--- src/rtl/i2c_slave_regfile.sv ---
// I2C target exposing a DEPTH x 8-bit register file. Latency: 2-flop bus sync, strobes one cycle after detection.
// Backpressure: none by default; `I2C_SLAVE_CLK_STRETCH_EN holds SCL low STRETCH_CYC clocks after each ACK slot.
module i2c_slave_regfile #(
  parameter logic [6:0] SLAVE_ADDR  = 7'h50,
  parameter int         DEPTH       = 16,
  parameter int         STRETCH_CYC = 8,
  localparam int        PTR_W       = $clog2(DEPTH)
) (
  input  logic             i2c_core_clk_i,
  input  logic             i2c_core_rst_i,
  input  logic             scl_i,
  input  logic             sda_i,
  output logic             sda_oe_o,
  output logic             scl_oe_o,
  output logic             start_o,
  output logic             stop_o,
  output logic [7:0]       rx_data_o,
  output logic             rx_valid_o,
  output logic [PTR_W-1:0] ptr_o,
  output logic             busy_o
);

  typedef enum logic [3:0] {
    IDLE, ADDR, ADDR_ACK, PTR, PTR_ACK, WR_DATA, WR_ACK, RD_DATA, RD_ACK, IGNORE
  } state_t;

  state_t     state, state_nxt;
  logic       scl_m, scl_s, scl_d, sda_m, sda_s, sda_d;
  logic       start_det, stop_det, scl_rise, scl_fall;
  logic [3:0] bit_cnt;
  logic [7:0] shreg, tx_sh;
  logic       rw, mst_nack;
  logic [7:0] regs [DEPTH];

  logic shift_en, ack_smp, cnt_clr, ack_on, ack_off, ptr_load, ptr_inc, wr_en;
  logic rd_load, rd_drive, tx_next, tx_rel;

  always_ff @(posedge i2c_core_clk_i or posedge i2c_core_rst_i) begin
    if (i2c_core_rst_i) begin
      {scl_m, scl_s, scl_d} <= 3'b111;
      {sda_m, sda_s, sda_d} <= 3'b111;
    end else begin
      {scl_m, scl_s, scl_d} <= {scl_i, scl_m, scl_s};
      {sda_m, sda_s, sda_d} <= {sda_i, sda_m, sda_s};
    end
  end

  assign start_det = scl_s & scl_d & sda_d & ~sda_s;
  assign stop_det  = scl_s & scl_d & ~sda_d & sda_s;
  assign scl_rise  = scl_s & ~scl_d;
  assign scl_fall  = ~scl_s & scl_d;

  always_ff @(posedge i2c_core_clk_i or posedge i2c_core_rst_i) begin
    if (i2c_core_rst_i) state <= IDLE;
    else                state <= state_nxt;
  end

  always_comb begin
    state_nxt = state;
    shift_en  = 1'b0;
    ack_smp   = 1'b0;
    cnt_clr   = 1'b0;
    ack_on    = 1'b0;
    ack_off   = 1'b0;
    ptr_load  = 1'b0;
    ptr_inc   = 1'b0;
    wr_en     = 1'b0;
    rd_load   = 1'b0;
    tx_next   = 1'b0;
    tx_rel    = 1'b0;
    // START wins over everything, including a coincident SCL edge
    if (start_det) begin
      state_nxt = ADDR;
      cnt_clr   = 1'b1;
    end else if (stop_det) begin
      state_nxt = IDLE;
    end else if (scl_rise) begin
      shift_en = (state == ADDR) || (state == PTR) || (state == WR_DATA) || (state == RD_DATA);
      ack_smp  = (state == RD_ACK);
    end else if (scl_fall) begin
      case (state)
        ADDR: if (bit_cnt == 4'd8) begin
          if (shreg[7:1] == SLAVE_ADDR) begin
            state_nxt = ADDR_ACK;
            ack_on    = 1'b1;
          end else begin
            state_nxt = IGNORE;
          end
        end
        ADDR_ACK: begin
          ack_off = 1'b1;
          cnt_clr = 1'b1;
          if (rw) begin
            state_nxt = RD_DATA;
            rd_load   = 1'b1;
          end else begin
            state_nxt = PTR;
          end
        end
        PTR: if (bit_cnt == 4'd8) begin
          state_nxt = PTR_ACK;
          ack_on    = 1'b1;
          ptr_load  = 1'b1;
        end
        PTR_ACK: begin
          state_nxt = WR_DATA;
          ack_off   = 1'b1;
          cnt_clr   = 1'b1;
        end
        WR_DATA: if (bit_cnt == 4'd8) begin
          state_nxt = WR_ACK;
          ack_on    = 1'b1;
          wr_en     = 1'b1;
        end
        WR_ACK: begin
          state_nxt = WR_DATA;
          ack_off   = 1'b1;
          cnt_clr   = 1'b1;
          ptr_inc   = 1'b1;
        end
        RD_DATA: begin
          if (bit_cnt == 4'd8) begin
            state_nxt = RD_ACK;
            tx_rel    = 1'b1;
            ptr_inc   = 1'b1;
          end else if (bit_cnt != 4'd0) begin
            tx_next = 1'b1;
          end
        end
        RD_ACK: begin
          cnt_clr = 1'b1;
          if (mst_nack) begin
            state_nxt = IGNORE;
          end else begin
            state_nxt = RD_DATA;
            rd_load   = 1'b1;
          end
        end
        default: ;
      endcase
    end
  end

`ifdef I2C_SLAVE_CLK_STRETCH_EN
  logic [7:0] stretch_cnt;
  logic       tx_pend, slot_end;

  assign slot_end = scl_fall & ~start_det & ~stop_det &
                    ((state == ADDR_ACK) || (state == PTR_ACK) || (state == WR_ACK) || (state == RD_ACK));
  // next read bit goes out on the same edge that lets SCL go
  assign rd_drive = tx_pend && (stretch_cnt == 8'd1);
  assign scl_oe_o = (stretch_cnt != 8'd0);

  always_ff @(posedge i2c_core_clk_i or posedge i2c_core_rst_i) begin
    if (i2c_core_rst_i) begin
      stretch_cnt <= 8'd0;
      tx_pend     <= 1'b0;
    end else begin
      if (slot_end)                 stretch_cnt <= 8'(STRETCH_CYC);
      else if (stretch_cnt != 8'd0) stretch_cnt <= stretch_cnt - 8'd1;
      if (start_det || stop_det) tx_pend <= 1'b0;
      else if (rd_load)          tx_pend <= 1'b1;
      else if (rd_drive)         tx_pend <= 1'b0;
    end
  end
`else
  assign rd_drive = rd_load;
  assign scl_oe_o = 1'b0;
`endif

  always_ff @(posedge i2c_core_clk_i or posedge i2c_core_rst_i) begin
    if (i2c_core_rst_i) begin
      bit_cnt    <= 4'd0;
      shreg      <= 8'h00;
      tx_sh      <= 8'h00;
      rw         <= 1'b0;
      mst_nack   <= 1'b1;
      sda_oe_o   <= 1'b0;
      start_o    <= 1'b0;
      stop_o     <= 1'b0;
      rx_data_o  <= 8'h00;
      rx_valid_o <= 1'b0;
      ptr_o      <= '0;
      busy_o     <= 1'b0;
      for (int i = 0; i < DEPTH; i++) regs[i] <= 8'h00;
    end else begin
      start_o    <= start_det;
      stop_o     <= stop_det;
      rx_valid_o <= 1'b0;
      if (start_det)     busy_o <= 1'b1;
      else if (stop_det) busy_o <= 1'b0;

      if (cnt_clr) begin
        bit_cnt <= 4'd0;
      end else if (shift_en) begin
        bit_cnt <= bit_cnt + 4'd1;
        shreg   <= {shreg[6:0], sda_s};
      end
      if (ack_smp) mst_nack <= sda_s;
      if (ack_on && state == ADDR) rw <= shreg[0];

      if (wr_en) begin
        regs[ptr_o] <= shreg;
        rx_data_o   <= shreg;
        rx_valid_o  <= 1'b1;
      end
      if (ptr_load)     ptr_o <= shreg[PTR_W-1:0];
      else if (ptr_inc) ptr_o <= ptr_o + PTR_W'(1);

      if (start_det || stop_det) begin
        sda_oe_o <= 1'b0;
      end else if (ack_on) begin
        sda_oe_o <= 1'b1;
      end else if (rd_drive) begin
        sda_oe_o <= ~regs[ptr_o][7];
        tx_sh    <= {regs[ptr_o][6:0], 1'b0};
      end else if (ack_off || tx_rel) begin
        sda_oe_o <= 1'b0;
      end else if (tx_next) begin
        sda_oe_o <= ~tx_sh[7];
        tx_sh    <= {tx_sh[6:0], 1'b0};
      end
    end
  end

endmodule

--- config.mk ---
export PLATFORM = ihp-sg13g2
export DESIGN_NAME = i2c_slave_regfile
export DESIGN_NICKNAME = d
export VERILOG_FILES = /design/src/rtl/i2c_slave_regfile.sv
export SDC_FILE = /design/constraint.sdc
export NUM_CORES = 1
export LEC_CHECK = 0
export ABC_CLOCK_PERIOD_IN_PS = 5200
export BUFFER_PORTS_ARGS = -buffer_cell sg13g2_buf_2
export CORE_MARGIN = 24
export CORE_UTILIZATION = 30
export DETAILED_ROUTE_END_ITERATION = 12
export PLACE_DENSITY = 0.44
export SYNTH_ARGS = -nofsm -noshare
export SYNTH_HDL_FRONTEND = slang
export SYNTH_SLANG_ARGS = --single-unit
export TNS_END_PERCENT = 30
--- constraint.sdc ---
create_clock -name i2c_core_clk_i -period 5.2 [get_ports i2c_core_clk_i]
set_input_delay 1.3 -clock i2c_core_clk_i [delete_from_list [all_inputs] [get_ports i2c_core_clk_i]]
set_output_delay 1.3 -clock i2c_core_clk_i [all_outputs]
set_load 0.02 [all_outputs]
==> flow_results.xml, run 1 <==
<?xml version="1.0" encoding="UTF-8"?>
<metrics>
  <group name="cells_and_area">
    <metric name="layout.cells.non_filler" unit="">702</metric>
    <metric name="antenna_cells_inserted" unit="">0</metric>
    <metric name="synthToLayoutAreaGrowth" unit="%">10.5</metric>
    <metric name="nets" unit="">692</metric>
    <metric name="final_layout_size_suffix_gt1_frac" unit="">0.120</metric>
    <metric name="num-fill-cells" unit="">3047</metric>
  </group>
  <group name="synth">
    <metric name="synth_compound_area_frac" unit="">0.0417</metric>
    <metric name="yosys-mux-area-fraction" unit="">0.263</metric>
    <metric name="ys_warn_count" unit="">1</metric>
    <metric name="seq_total_area_yosys" unit="">0.569</metric>
    <metric name="synth.top_cell.area_share" unit="">0.569</metric>
    <metric name="postSynthCellCount" unit="">605</metric>
    <metric name="post_synth_and_or_nand_nor_area_fraction" unit="">0.0639</metric>
    <metric name="synth-xor-area-share" unit="">0.00862</metric>
    <metric name="syn-num-nets" unit="">609</metric>
    <metric name="post-synth-top-area-cell" unit="">sg13g2_dfrbpq_1</metric>
    <metric name="netlist-cell-type-count" unit="">32</metric>
    <metric name="postSynthAreaPerCell" unit="um^2">25.0</metric>
    <metric name="synth_comb_area_leader" unit="">multiplexers</metric>
    <metric name="number_of_synthesized_register_bits" unit="">176</metric>
    <metric name="yosys-top-cells-area" unit="">sg13g2_dfrbpq_1 57%, sg13g2_mux2_1 18%, sg13g2_mux4_1 8.3%</metric>
    <metric name="synth-main-ff-cell" unit="">sg13g2_dfrbpq_1</metric>
    <metric name="post_synthesis_cell_area" unit="um^2">15200</metric>
  </group>
  <group name="detailed_routing">
    <metric name="wl_metal4" unit="um">714</metric>
    <metric name="metal3WireLength" unit="um">13900</metric>
    <metric name="first_pass_iters" unit="">4</metric>
    <metric name="route.detailed.wl_per_inst" unit="um">41.3</metric>
    <metric name="metal2Wirelength" unit="um">14400</metric>
    <metric name="route.detailed.drc" unit="">0</metric>
    <metric name="drt_first_iter_violations" unit="">195</metric>
    <metric name="drt_wl_total" unit="um">29000</metric>
    <metric name="highest_layer" unit="">Metal5</metric>
    <metric name="detail-route-antenna-nets" unit="">0</metric>
    <metric name="num_vias" unit="">5032</metric>
    <metric name="mean_number_of_vias_per_cell" unit="">7.17</metric>
  </group>
  <group name="sta">
    <metric name="timing.slew.headroom" unit="">0.593</metric>
    <metric name="timing.clock.skew" unit="ps">19.5</metric>
    <metric name="fin_crit_sh" unit="">0.484</metric>
    <metric name="finalHoldWorstSlack" unit="ps">182</metric>
    <metric name="report.final.setup_viol" unit="">0</metric>
    <metric name="post-route-min-period" unit="ps">2520</metric>
    <metric name="max_slew.worst_pin.slew" unit="ps">1020</metric>
    <metric name="setup_repair_after_global_routing_missed_its_margin" unit="">no</metric>
    <metric name="timing.setup.tns" unit="ps">0</metric>
    <metric name="finalHoldViolations" unit="">0</metric>
    <metric name="max_freq" unit="MHz">397</metric>
    <metric name="final_max_slew_viol_count" unit="">0</metric>
    <metric name="max_fanout_violation_count" unit="">1</metric>
  </group>
  <group name="clocking">
    <metric name="holdBufCountCts" unit="">0</metric>
    <metric name="cts_post_setup_buffers_inserted" unit="">0</metric>
    <metric name="clock_buffer_count_from_cts" unit="">49</metric>
    <metric name="cts_num_sinks" unit="">176</metric>
    <metric name="clock_tree.root_cell" unit="">sg13g2_buf_8</metric>
    <metric name="worst_setup_hold_path_clk_slew" unit="ps">30</metric>
    <metric name="cts_repair_resize_count" unit="">0</metric>
    <metric name="tritoncts" unit="">built</metric>
    <metric name="cts.htree.levels" unit="">5</metric>
    <metric name="clkLatencyLatePin" unit="ps">380</metric>
    <metric name="ctsLongestPathBuffers" unit="">3</metric>
  </group>
  <group name="pwr">
    <metric name="power_density" unit="nW/um^2">229</metric>
    <metric name="max-vdd-ir-drop" unit="uV">2640</metric>
    <metric name="p_leak" unit="uW">2.13</metric>
  </group>
  <group name="floorplan">
    <metric name="floorplan.core_area" unit="um^2">49300</metric>
    <metric name="tap-cell-count" unit="">0</metric>
    <metric name="dieArea" unit="um^2">74400</metric>
    <metric name="top_level_ports" unit="">22</metric>
    <metric name="die_w" unit="um">273</metric>
    <metric name="start_util" unit="">0.308</metric>
    <metric name="num_rows" unit="">58</metric>
    <metric name="die_height" unit="um">273</metric>
  </group>
  <group name="global_route">
    <metric name="grt_max_degree" unit="">17</metric>
    <metric name="grt_pass1_vias" unit="">5708</metric>
    <metric name="gr-total-overflow" unit="">0</metric>
    <metric name="initial_antenna_violation_count" unit="">0</metric>
    <metric name="grt_first_pass_wirelength" unit="um">44200</metric>
    <metric name="groute.usage.overall" unit="">0.0532</metric>
  </group>
  <group name="worst_hold_path">
    <metric name="worst_hold_path_type" unit="">reg -&gt; reg</metric>
  </group>
  <group name="status">
    <metric name="violated_checks" unit="">max-fanout violations</metric>
    <metric name="outcome" unit="">finished, violations left</metric>
  </group>
  <group name="place">
    <metric name="numPortBuffers" unit="">20</metric>
    <metric name="gp_congestion" unit="">0.450</metric>
    <metric name="dp_cells" unit="">637</metric>
    <metric name="place_hpwl" unit="um">20700</metric>
  </group>
  <group name="worst_setup_path">
    <metric name="critical_path_class" unit="">reg -&gt; reg</metric>
    <metric name="endpoint_kind" unit="">register</metric>
    <metric name="crit_path_dat" unit="ps">2760</metric>
    <metric name="data_required_time_of_the_worst_path" unit="ps">5450</metric>
    <metric name="critical_path.startpoint_type" unit="">register</metric>
    <metric name="crit_fanout" unit="">8</metric>
  </group>
  <group name="flow_run">
    <metric name="cap_violations" unit="">0</metric>
  </group>
</metrics>
[registers in the layout (all words and copies together) (netlist names)]
name        flops
bit_cnt         4
busy_o          1
mst_nack        1
ptr_o           4
regs          128
rw              1
rx_data_o       8
rx_valid_o      1
scl_d           1
scl_m           1
scl_s           1
sda_d           1
sda_m           1
sda_oe_o        1
sda_s           1
shreg           8
start_o         1
state           4
stop_o          1
tx_sh           7
[worst paths after layout]
kind                       cells past startpoint   endpoint      startpoint  slack [ps]
setup / recovery                               7  regs[121]           scl_s        2680
hold reg to reg                                0      sda_s           sda_m         180
max in group asynchronous                      6    regs[9]  i2c_core_rst_i        2920
min in group asynchronous                      2  regs[119]  i2c_core_rst_i        1310
hold / removal                                 0      sda_s           sda_m         180
setup reg to reg                               7  regs[121]           scl_s        2680
[synthesized netlist by cell type, types with 6 or more instances]
master	number
sg13g2_buf_4	8
sg13g2_nor2b_1	8
sg13g2_nand2b_1	8
sg13g2_nand3_1	7
sg13g2_o21ai_1	16
sg13g2_nand2_1	16
sg13g2_inv_1	22
sg13g2_nor2_1	18
sg13g2_a21o_1	9
sg13g2_mux4_1	33
sg13g2_a21oi_1	14
sg13g2_dfrbpq_1	176
sg13g2_mux2_1	150
sg13g2_buf_8	10
sg13g2_buf_2	6
sg13g2_buf_1	33
sg13g2_a22oi_1	20
sg13g2_nor3_2	10
[worst max-delay path: stages, from the launching register on]
cell and delay (ps):
sg13g2_dfrbpq_1 200, sg13g2_nor2b_1 290, sg13g2_nand3_1 240, sg13g2_or4_1 360
sg13g2_buf_1 210, sg13g2_buf_1 210, sg13g2_nor4_2 600, sg13g2_mux2_1 280
[cells in the final DEF (no fill, tap or decap)]
cell,n
sg13g2_or4_1,1
sg13g2_a22oi_1,20
sg13g2_mux4_1,33
sg13g2_tielo,1
sg13g2_nor3_1,5
sg13g2_nand3_1,7
sg13g2_buf_16,16
sg13g2_nand2_1,16
sg13g2_buf_8,33
sg13g2_inv_1,38
sg13g2_or2_1,3
sg13g2_nand2b_1,8
sg13g2_nor3_2,10
sg13g2_nand4_1,4
sg13g2_a21oi_1,14
sg13g2_nand3b_1,2
sg13g2_buf_2,20
sg13g2_mux2_1,150
sg13g2_nor2b_1,8
sg13g2_dfrbpq_1,176
sg13g2_and2_1,5
sg13g2_nor4_1,1
sg13g2_nor2_1,18
sg13g2_buf_1,70
sg13g2_and4_1,2
sg13g2_xor2_1,5
sg13g2_o21ai_1,16
sg13g2_xnor2_1,4
sg13g2_a221oi_1,2
sg13g2_a21o_1,9
sg13g2_nor4_2,5
[cells by family after synthesis]
logic type / count (synthesis)
flops: 176
compound gates: 61
buf+inv: 80
xor+xnor: 9
simple gates: 95
other cells: 1
mux: 183
[per-layer routing]
metal   up-vias  GRT usage
Metal1     2529          -
Metal2     2437      0.123
Metal3       62     0.0919
Metal4        4   0.000699
Metal5        -          0
[final cells by class]
cell class | instances | area, um^2 | share of cell area
Tie cell | 1 | 7.26 | 0.000434
Clock inverter | 16 | 87.1 | 0.00520
Inverter | 22 | 120 | 0.00715
Clock buffer | 49 | 1500 | 0.0898
Multi-Input combinational cell | 348 | 5710 | 0.341
Sequential cell | 176 | 8620 | 0.515
Timing Repair Buffer | 90 | 689 | 0.0412
[metrics by stage]
| stage | area (um^2) | total power, uW | util | worst slack, ps |
|---|---|---|---|---|
| floorplan | 15200 | 2350 | - | 702 |
| global placement | 15200 | 2480 | 0.308 | 2580 |
| detailed placement | 15200 | 2480 | 0.308 | 2490 |
| CTS | 16700 | 3860 | 0.340 | 2630 |
| global route | 16700 | 3970 | 0.340 | 2430 |
| finish | 16700 | 3830 | 0.340 | 2680 |
[power breakdown]
group | total [uW] | switching (uW) | internal [uW]
clock | 1380 | 453 | 922
combinational | 447 | 243 | 203
sequential | 2010 | 67.9 | 1940
total | 3830 | 764 | 3070
Note: power is estimated with default switching activity, not from simulation.
==> run 2: changes to the inputs <==
Settings changed: ABC_CLOCK_PERIOD_IN_PS 5200 to 2090, PLACE_DENSITY 0.44 to 0.46.
Clock period 5.2 ns to 2.09 ns, I/O delays scaled along.
==> run 2 against run 1 <==
Effect of this change:
- the flow still finishes with violations (max-fanout violations)
- hold slack improved by 23 ps
- global-route usage decreased by 0.18 points
- worst setup slack got worse by 2500 ps
- first-iteration DRC count increased by 76%
- clock power increased by 150%
- routed wire length decreased by 2.3%
- clock skew decreased by 6.8 ps
- sequential cell count unchanged
- critical endpoint unchanged
- largest cell class unchanged
- largest power group unchanged
==> flow_results.xml, run 2 (synthesized netlist as in run 1, its figures left out) <==
<?xml version="1.0" encoding="UTF-8"?>
<metrics>
  <group name="floorplan">
    <metric name="tap-cell-count" unit="">0</metric>
    <metric name="top_level_ports" unit="">22</metric>
    <metric name="dieArea" unit="um^2">74400</metric>
    <metric name="die_w" unit="um">273</metric>
    <metric name="die_height" unit="um">273</metric>
    <metric name="floorplan.core_area" unit="um^2">49300</metric>
    <metric name="start_util" unit="">0.308</metric>
    <metric name="num_rows" unit="">58</metric>
  </group>
  <group name="sta">
    <metric name="finalHoldViolations" unit="">0</metric>
    <metric name="fin_crit_sh" unit="">0.914</metric>
    <metric name="timing.slew.headroom" unit="">0.856</metric>
    <metric name="timing.setup.tns" unit="ps">0</metric>
    <metric name="timing.clock.skew" unit="ps">12.7</metric>
    <metric name="report.final.setup_viol" unit="">0</metric>
    <metric name="max_slew.worst_pin.slew" unit="ps">362</metric>
    <metric name="final_max_slew_viol_count" unit="">0</metric>
    <metric name="max_fanout_violation_count" unit="">1</metric>
    <metric name="setup_repair_after_global_routing_missed_its_margin" unit="">no</metric>
    <metric name="post-route-min-period" unit="ps">1910</metric>
    <metric name="setup_ws" unit="ps">180</metric>
    <metric name="max_freq" unit="MHz">524</metric>
  </group>
  <group name="pwr">
    <metric name="power_density" unit="nW/um^2">560</metric>
    <metric name="share_seq_of_total_power" unit="">0.526</metric>
    <metric name="comb_power_share" unit="">0.117</metric>
    <metric name="fin_total_pwr" unit="uW">9520</metric>
    <metric name="p_leak" unit="uW">2.12</metric>
    <metric name="max-vdd-ir-drop" unit="uV">6840</metric>
    <metric name="power_report.internal_total" unit="uW">7640</metric>
    <metric name="sw_frac_of_total" unit="">0.197</metric>
    <metric name="switchingPower" unit="uW">1880</metric>
    <metric name="clkPwrFrac" unit="">0.357</metric>
  </group>
  <group name="global_route">
    <metric name="initial_antenna_violation_count" unit="">0</metric>
    <metric name="groute.usage.overall" unit="">0.0515</metric>
    <metric name="grt_pass1_vias" unit="">5568</metric>
    <metric name="gr-total-overflow" unit="">0</metric>
    <metric name="grt_max_degree" unit="">17</metric>
    <metric name="grt_first_pass_wirelength" unit="um">42800</metric>
  </group>
  <group name="clocking">
    <metric name="cts.htree.levels" unit="">5</metric>
    <metric name="cts_num_sinks" unit="">176</metric>
    <metric name="clkLatencyLatePin" unit="ps">380</metric>
    <metric name="worst_setup_hold_path_clk_slew" unit="ps">30</metric>
    <metric name="cts_repair_resize_count" unit="">0</metric>
    <metric name="holdBufCountCts" unit="">0</metric>
    <metric name="clock_tree.root_cell" unit="">sg13g2_buf_8</metric>
    <metric name="cts_post_setup_buffers_inserted" unit="">0</metric>
    <metric name="clock_buffer_count_from_cts" unit="">49</metric>
    <metric name="ctsLongestPathBuffers" unit="">3</metric>
    <metric name="tritoncts" unit="">built</metric>
  </group>
  <group name="place">
    <metric name="place_hpwl" unit="um">20500</metric>
    <metric name="detailedPlace.worstSlack" unit="ps">195</metric>
    <metric name="numPortBuffers" unit="">20</metric>
    <metric name="gp_congestion" unit="">0.448</metric>
  </group>
  <group name="detailed_routing">
    <metric name="detail-route-antenna-nets" unit="">0</metric>
    <metric name="metal3WireLength" unit="um">12900</metric>
    <metric name="wl_metal4" unit="um">371</metric>
    <metric name="metal2Wirelength" unit="um">15100</metric>
    <metric name="first_pass_iters" unit="">4</metric>
    <metric name="mean_number_of_vias_per_cell" unit="">6.98</metric>
    <metric name="drt_first_iter_violations" unit="">344</metric>
    <metric name="route.detailed.wl_per_inst" unit="um">39.0</metric>
    <metric name="num_vias" unit="">5076</metric>
    <metric name="drt_wl_total" unit="um">28400</metric>
    <metric name="route.detailed.drc" unit="">0</metric>
  </group>
  <group name="worst_hold_path">
    <metric name="hold-path-cell-count" unit="">0</metric>
    <metric name="worst_hold_path_type" unit="">reg -&gt; reg</metric>
  </group>
  <group name="cells_and_area">
    <metric name="layout.cells.most_common_list" unit="">176 x sg13g2_dfrbpq_1, 150 x sg13g2_mux2_1, 76 x sg13g2_buf_1</metric>
    <metric name="top_regs" unit="">regs: 128 flops, rx_data_o: 8 flops, shreg: 8 flops</metric>
    <metric name="max_flop_register" unit="">regs</metric>
    <metric name="antenna_cells_inserted" unit="">0</metric>
    <metric name="seq_area" unit="um^2">8620</metric>
    <metric name="multi_input_area" unit="um^2">5710</metric>
    <metric name="nets" unit="">717</metric>
    <metric name="final_common_cell" unit="">sg13g2_dfrbpq_1</metric>
    <metric name="final_layout_size_suffix_gt1_frac" unit="">0.143</metric>
    <metric name="fin_util" unit="">0.345</metric>
    <metric name="synthToLayoutAreaGrowth" unit="%">12.2</metric>
    <metric name="num-fill-cells" unit="">3026</metric>
    <metric name="largest_register_ff_count" unit="">128</metric>
  </group>
  <group name="worst_setup_path">
    <metric name="crit_path_dat" unit="ps">2160</metric>
    <metric name="critical_path.startpoint_type" unit="">register</metric>
    <metric name="endpoint_kind" unit="">register</metric>
    <metric name="critical_path_class" unit="">reg -&gt; reg</metric>
    <metric name="crit_fanout" unit="">8</metric>
    <metric name="data_required_time_of_the_worst_path" unit="ps">2340</metric>
    <metric name="logic_depth_of_the_worst_register_to_register_path" unit="">7</metric>
  </group>
  <group name="flow_run">
    <metric name="cap_violations" unit="">0</metric>
  </group>
  <group name="status">
    <metric name="outcome" unit="">finished, violations left</metric>
    <metric name="violated_checks" unit="">max-fanout violations</metric>
  </group>
</metrics>
==> run 2: cell types whose count changed in the layout (fill, tap and decap cells not counted) <==
cell	previous run	this run
sg13g2_buf_1	70	76
sg13g2_buf_2	20	35
sg13g2_buf_4	0	2
sg13g2_buf_8	33	35
sg13g2_inv_1	38	37
sg13g2_inv_4	0	1
==> run 2: worst paths after layout <==
| check | startpoint | to | slack [ps] |
|---|---|---|---|
| worst max register to register | bit_cnt[0] | regs[121] | 180 |
| worst min register to register | sda_m | sda_s | 210 |
| worst min-delay path | sda_m | sda_s | 210 |
| worst max-delay path | bit_cnt[0] | regs[121] | 180 |
| max in group asynchronous | i2c_core_rst_i | regs[20] | 1100 |
| min in group asynchronous | i2c_core_rst_i | regs[86] | 350 |
==> run 2: power by group through the flow <==
stage	registers (uW)	clock network [uW]	logic, uW
3_3_place_gp	5040	0	1100
4_1_cts	5000	3440	1120
6_report	5000	3400	1110
3_5_place_dp	5040	0	1120
5_1_grt	5030	3600	1210
2_1_floorplan	4940	0	874
==> run 2: metrics by stage <==
stage | hold slack, ps | cells | cell area (um^2)
6_report | 205 | 727 | 17000
4_1_cts | 213 | 727 | 17000
3_3_place_gp | 193 | 662 | 15400
5_1_grt | 223 | 727 | 17000
3_5_place_dp | 195 | 662 | 15400
2_1_floorplan | 184 | 605 | 15200
==> run 2: area by class of cell <==
type | instances | share of cell area
Inverter | 22 | 0.00736
Multi-Input combinational cell | 348 | 0.336
Timing Repair Buffer | 115 | 0.0556
Clock inverter | 16 | 0.00512
Sequential cell | 176 | 0.507
Tie cell | 1 | 0.000427
Clock buffer | 49 | 0.0885
==> run 2: critical path, stage by stage, from the launching register on <==
cell and delay [ps]:
sg13g2_dfrbpq_1 220, sg13g2_nor3_2 200, sg13g2_nand3_1 210, sg13g2_or4_1 370, sg13g2_buf_2 170, sg13g2_nor4_2 130, sg13g2_buf_1 260, sg13g2_mux2_1 220
==> run 2: per-layer routing <==
layer / vias up / global-route usage / part of all wire
Metal2: 2424 / 0.125 / 0.53
Metal5: - / 0 / 0
Metal3: 70 / 0.0842 / 0.46
Metal4: 0 / 0.000641 / 0.013
Metal1: 2582 / - / -
==> run 3: changes to the inputs <==
Settings changed: CORE_MARGIN 24 to 20, REMOVE_ABC_BUFFERS set to 1.
==> run 3 against run 2 <==
Effect of this change:
- the run still ends with max-fanout violations unresolved
- sequential cell count stayed put
- fmax is 1.4% higher
- clock power hardly changed
- non-clock buffer count stayed put
- global-route usage is 0.28 points higher
==> flow_results.xml, run 3 (synthesized netlist as in run 1, its figures left out) <==
<?xml version="1.0" encoding="UTF-8"?>
<metrics>
  <group name="clocking">
    <metric name="clock_tree.root_cell" unit="">sg13g2_buf_8</metric>
    <metric name="holdBufCountCts" unit="">0</metric>
    <metric name="cts_post_setup_buffers_inserted" unit="">0</metric>
    <metric name="cts_repair_resize_count" unit="">0</metric>
    <metric name="tritoncts" unit="">built</metric>
    <metric name="cts_num_sinks" unit="">176</metric>
    <metric name="cts.htree.levels" unit="">5</metric>
    <metric name="worst_setup_hold_path_clk_slew" unit="ps">30</metric>
    <metric name="clkLatencyLatePin" unit="ps">370</metric>
    <metric name="clock_buffer_count_from_cts" unit="">49</metric>
    <metric name="ctsLongestPathBuffers" unit="">3</metric>
  </group>
  <group name="worst_hold_path">
    <metric name="worst_hold_path_type" unit="">reg -&gt; reg</metric>
  </group>
  <group name="cells_and_area">
    <metric name="final_common_cell" unit="">sg13g2_dfrbpq_1</metric>
    <metric name="nets" unit="">717</metric>
    <metric name="antenna_cells_inserted" unit="">0</metric>
    <metric name="final_layout_size_suffix_gt1_frac" unit="">0.147</metric>
    <metric name="top_regs" unit="">regs: 128 flops, rx_data_o: 8 flops, shreg: 8 flops</metric>
    <metric name="largest_register_ff_count" unit="">128</metric>
    <metric name="num-fill-cells" unit="">3042</metric>
    <metric name="synthToLayoutAreaGrowth" unit="%">12.3</metric>
    <metric name="layout.cells.most_common_list" unit="">176 x sg13g2_dfrbpq_1, 150 x sg13g2_mux2_1, 72 x sg13g2_buf_1</metric>
    <metric name="max_flop_register" unit="">regs</metric>
    <metric name="final_design_area_no_fill" unit="um^2">17000</metric>
    <metric name="fin_util" unit="">0.346</metric>
  </group>
  <group name="floorplan">
    <metric name="num_rows" unit="">58</metric>
    <metric name="floorplan.core_area" unit="um^2">49100</metric>
    <metric name="die_height" unit="um">265</metric>
    <metric name="tap-cell-count" unit="">0</metric>
    <metric name="top_level_ports" unit="">22</metric>
    <metric name="die_w" unit="um">265</metric>
    <metric name="start_util" unit="">0.308</metric>
    <metric name="dieArea" unit="um^2">70100</metric>
  </group>
  <group name="detailed_routing">
    <metric name="first_pass_iters" unit="">4</metric>
    <metric name="route.detailed.wl_per_inst" unit="um">38.3</metric>
    <metric name="drt_wl_total" unit="um">27800</metric>
    <metric name="route.detailed.drc" unit="">0</metric>
    <metric name="drt_first_iter_violations" unit="">180</metric>
    <metric name="num_vias" unit="">4968</metric>
    <metric name="mean_number_of_vias_per_cell" unit="">6.83</metric>
    <metric name="detail-route-antenna-nets" unit="">0</metric>
  </group>
  <group name="sta">
    <metric name="max_slew.worst_pin.slew" unit="ps">405</metric>
    <metric name="setup_repair_after_global_routing_missed_its_margin" unit="">no</metric>
    <metric name="max_fanout_violation_count" unit="">1</metric>
    <metric name="timing.clock.skew" unit="ps">4.57</metric>
    <metric name="post-route-min-period" unit="ps">1880</metric>
    <metric name="finalHoldViolations" unit="">0</metric>
    <metric name="final_max_slew_viol_count" unit="">0</metric>
    <metric name="report.final.setup_viol" unit="">0</metric>
    <metric name="max_freq" unit="MHz">531</metric>
    <metric name="fin_crit_sh" unit="">0.901</metric>
    <metric name="timing.slew.headroom" unit="">0.838</metric>
  </group>
  <group name="worst_setup_path">
    <metric name="crit_fanout" unit="">8</metric>
    <metric name="slowest_delay" unit="ps">300</metric>
    <metric name="endpoint_kind" unit="">register</metric>
    <metric name="critical_path.startpoint_type" unit="">register</metric>
    <metric name="crit_path_dat" unit="ps">2140</metric>
    <metric name="critical_path_class" unit="">reg -&gt; reg</metric>
    <metric name="crit_chain" unit="">nor3_2, nand3_1, or4_1, buf_1, buf_1, nor3_2, buf_1, mux2_1</metric>
    <metric name="critPathMostFrequentCell" unit="">sg13g2_buf_1</metric>
    <metric name="data_required_time_of_the_worst_path" unit="ps">2340</metric>
    <metric name="cp_slowest_cell" unit="">sg13g2_or4_1</metric>
  </group>
  <group name="pwr">
    <metric name="sw_frac_of_total" unit="">0.198</metric>
    <metric name="switchingPower" unit="uW">1890</metric>
    <metric name="fin_total_pwr" unit="uW">9530</metric>
    <metric name="max-vdd-ir-drop" unit="uV">4690</metric>
    <metric name="comb_power_share" unit="">0.114</metric>
    <metric name="share_seq_of_total_power" unit="">0.527</metric>
    <metric name="power_report.internal_total" unit="uW">7640</metric>
    <metric name="p_leak" unit="uW">2.11</metric>
    <metric name="clkPwrFrac" unit="">0.359</metric>
    <metric name="power_density" unit="nW/um^2">560</metric>
  </group>
  <group name="flow_run">
    <metric name="cap_violations" unit="">0</metric>
  </group>
  <group name="place">
    <metric name="place_area" unit="um^2">15400</metric>
    <metric name="numPortBuffers" unit="">20</metric>
    <metric name="place_hpwl" unit="um">20200</metric>
    <metric name="gp_congestion" unit="">0.473</metric>
  </group>
  <group name="global_route">
    <metric name="grt_first_pass_wirelength" unit="um">42600</metric>
    <metric name="grt_pass1_vias" unit="">5567</metric>
    <metric name="gr-total-overflow" unit="">0</metric>
    <metric name="groute.usage.overall" unit="">0.0543</metric>
    <metric name="grt_max_degree" unit="">17</metric>
    <metric name="initial_antenna_violation_count" unit="">0</metric>
  </group>
  <group name="status">
    <metric name="outcome" unit="">finished, violations left</metric>
    <metric name="violated_checks" unit="">max-fanout violations</metric>
  </group>
</metrics>
-- run 3: cell types whose count changed in the layout (fill, tap and decap cells not counted) --
cell          change
sg13g2_buf_1      -4
sg13g2_buf_2      +3
sg13g2_buf_8      +1
sg13g2_inv_1      +1
sg13g2_inv_4      -1
-- run 3: power groups by stage --
| stage | sequential [uW] | clock [uW] | combinational (uW) |
|---|---|---|---|
| after CTS | 5040 | 3460 | 1100 |
| final | 5030 | 3420 | 1090 |
| after global placement | 5070 | 0 | 1080 |
| after detailed placement | 5080 | 0 | 1090 |
| after floorplan | 5170 | 0 | 649 |
| after global routing | 5060 | 3610 | 1200 |
-- run 3: worst paths after layout --
path	to	depth (start not counted)	from	slack (ps)
worst max-delay path	regs[6]	8	bit_cnt[0]	210
worst min-delay path	sda_s	0	sda_m	190
worst max register to register	regs[6]	8	bit_cnt[0]	210
worst min register to register	sda_s	0	sda_m	190
max in group asynchronous	scl_d	4	i2c_core_rst_i	1030
min in group asynchronous	regs[117]	2	i2c_core_rst_i	570
-- run 3: stage by stage --
stage	TNS [ps]	hold WS [ps]	worst slack (ps)	cells
detailed placement	0	184	177	662
global route	0	195	26.7	727
floorplan	-293020	184	-1630	547
global placement	0	185	231	662
finish	0	190	207	727
CTS	0	191	126	727
-- run 3: area by class of cell --
class | instances | area (um^2) | share of cell area
repair buffers | 115 | 967 | 0.0568
clock inverters | 16 | 87.1 | 0.00512
clock buffers | 49 | 1500 | 0.0884
flip-flops and latches | 176 | 8620 | 0.507
tie cells | 1 | 7.26 | 0.000426
multi-input cells | 348 | 5710 | 0.336
inverters | 22 | 120 | 0.00704
-- run 3: per-layer routing --
layer   global-route usage  routed length (um)  vias up
Metal1                   -                   -     2582
Metal2               0.122               14100     2336
Metal3              0.0974               13600       50
Metal4                   0                 165        0
Metal5                   0                   0        -
-- run 3: critical path: cells and delay by family (launching register included) --
kind / cells / cell delay (ps)
muxes: 1 / 220
DFF: 1 / 220
and+or+nand+nor: 4 / 700
buffers and inverters: 3 / 610
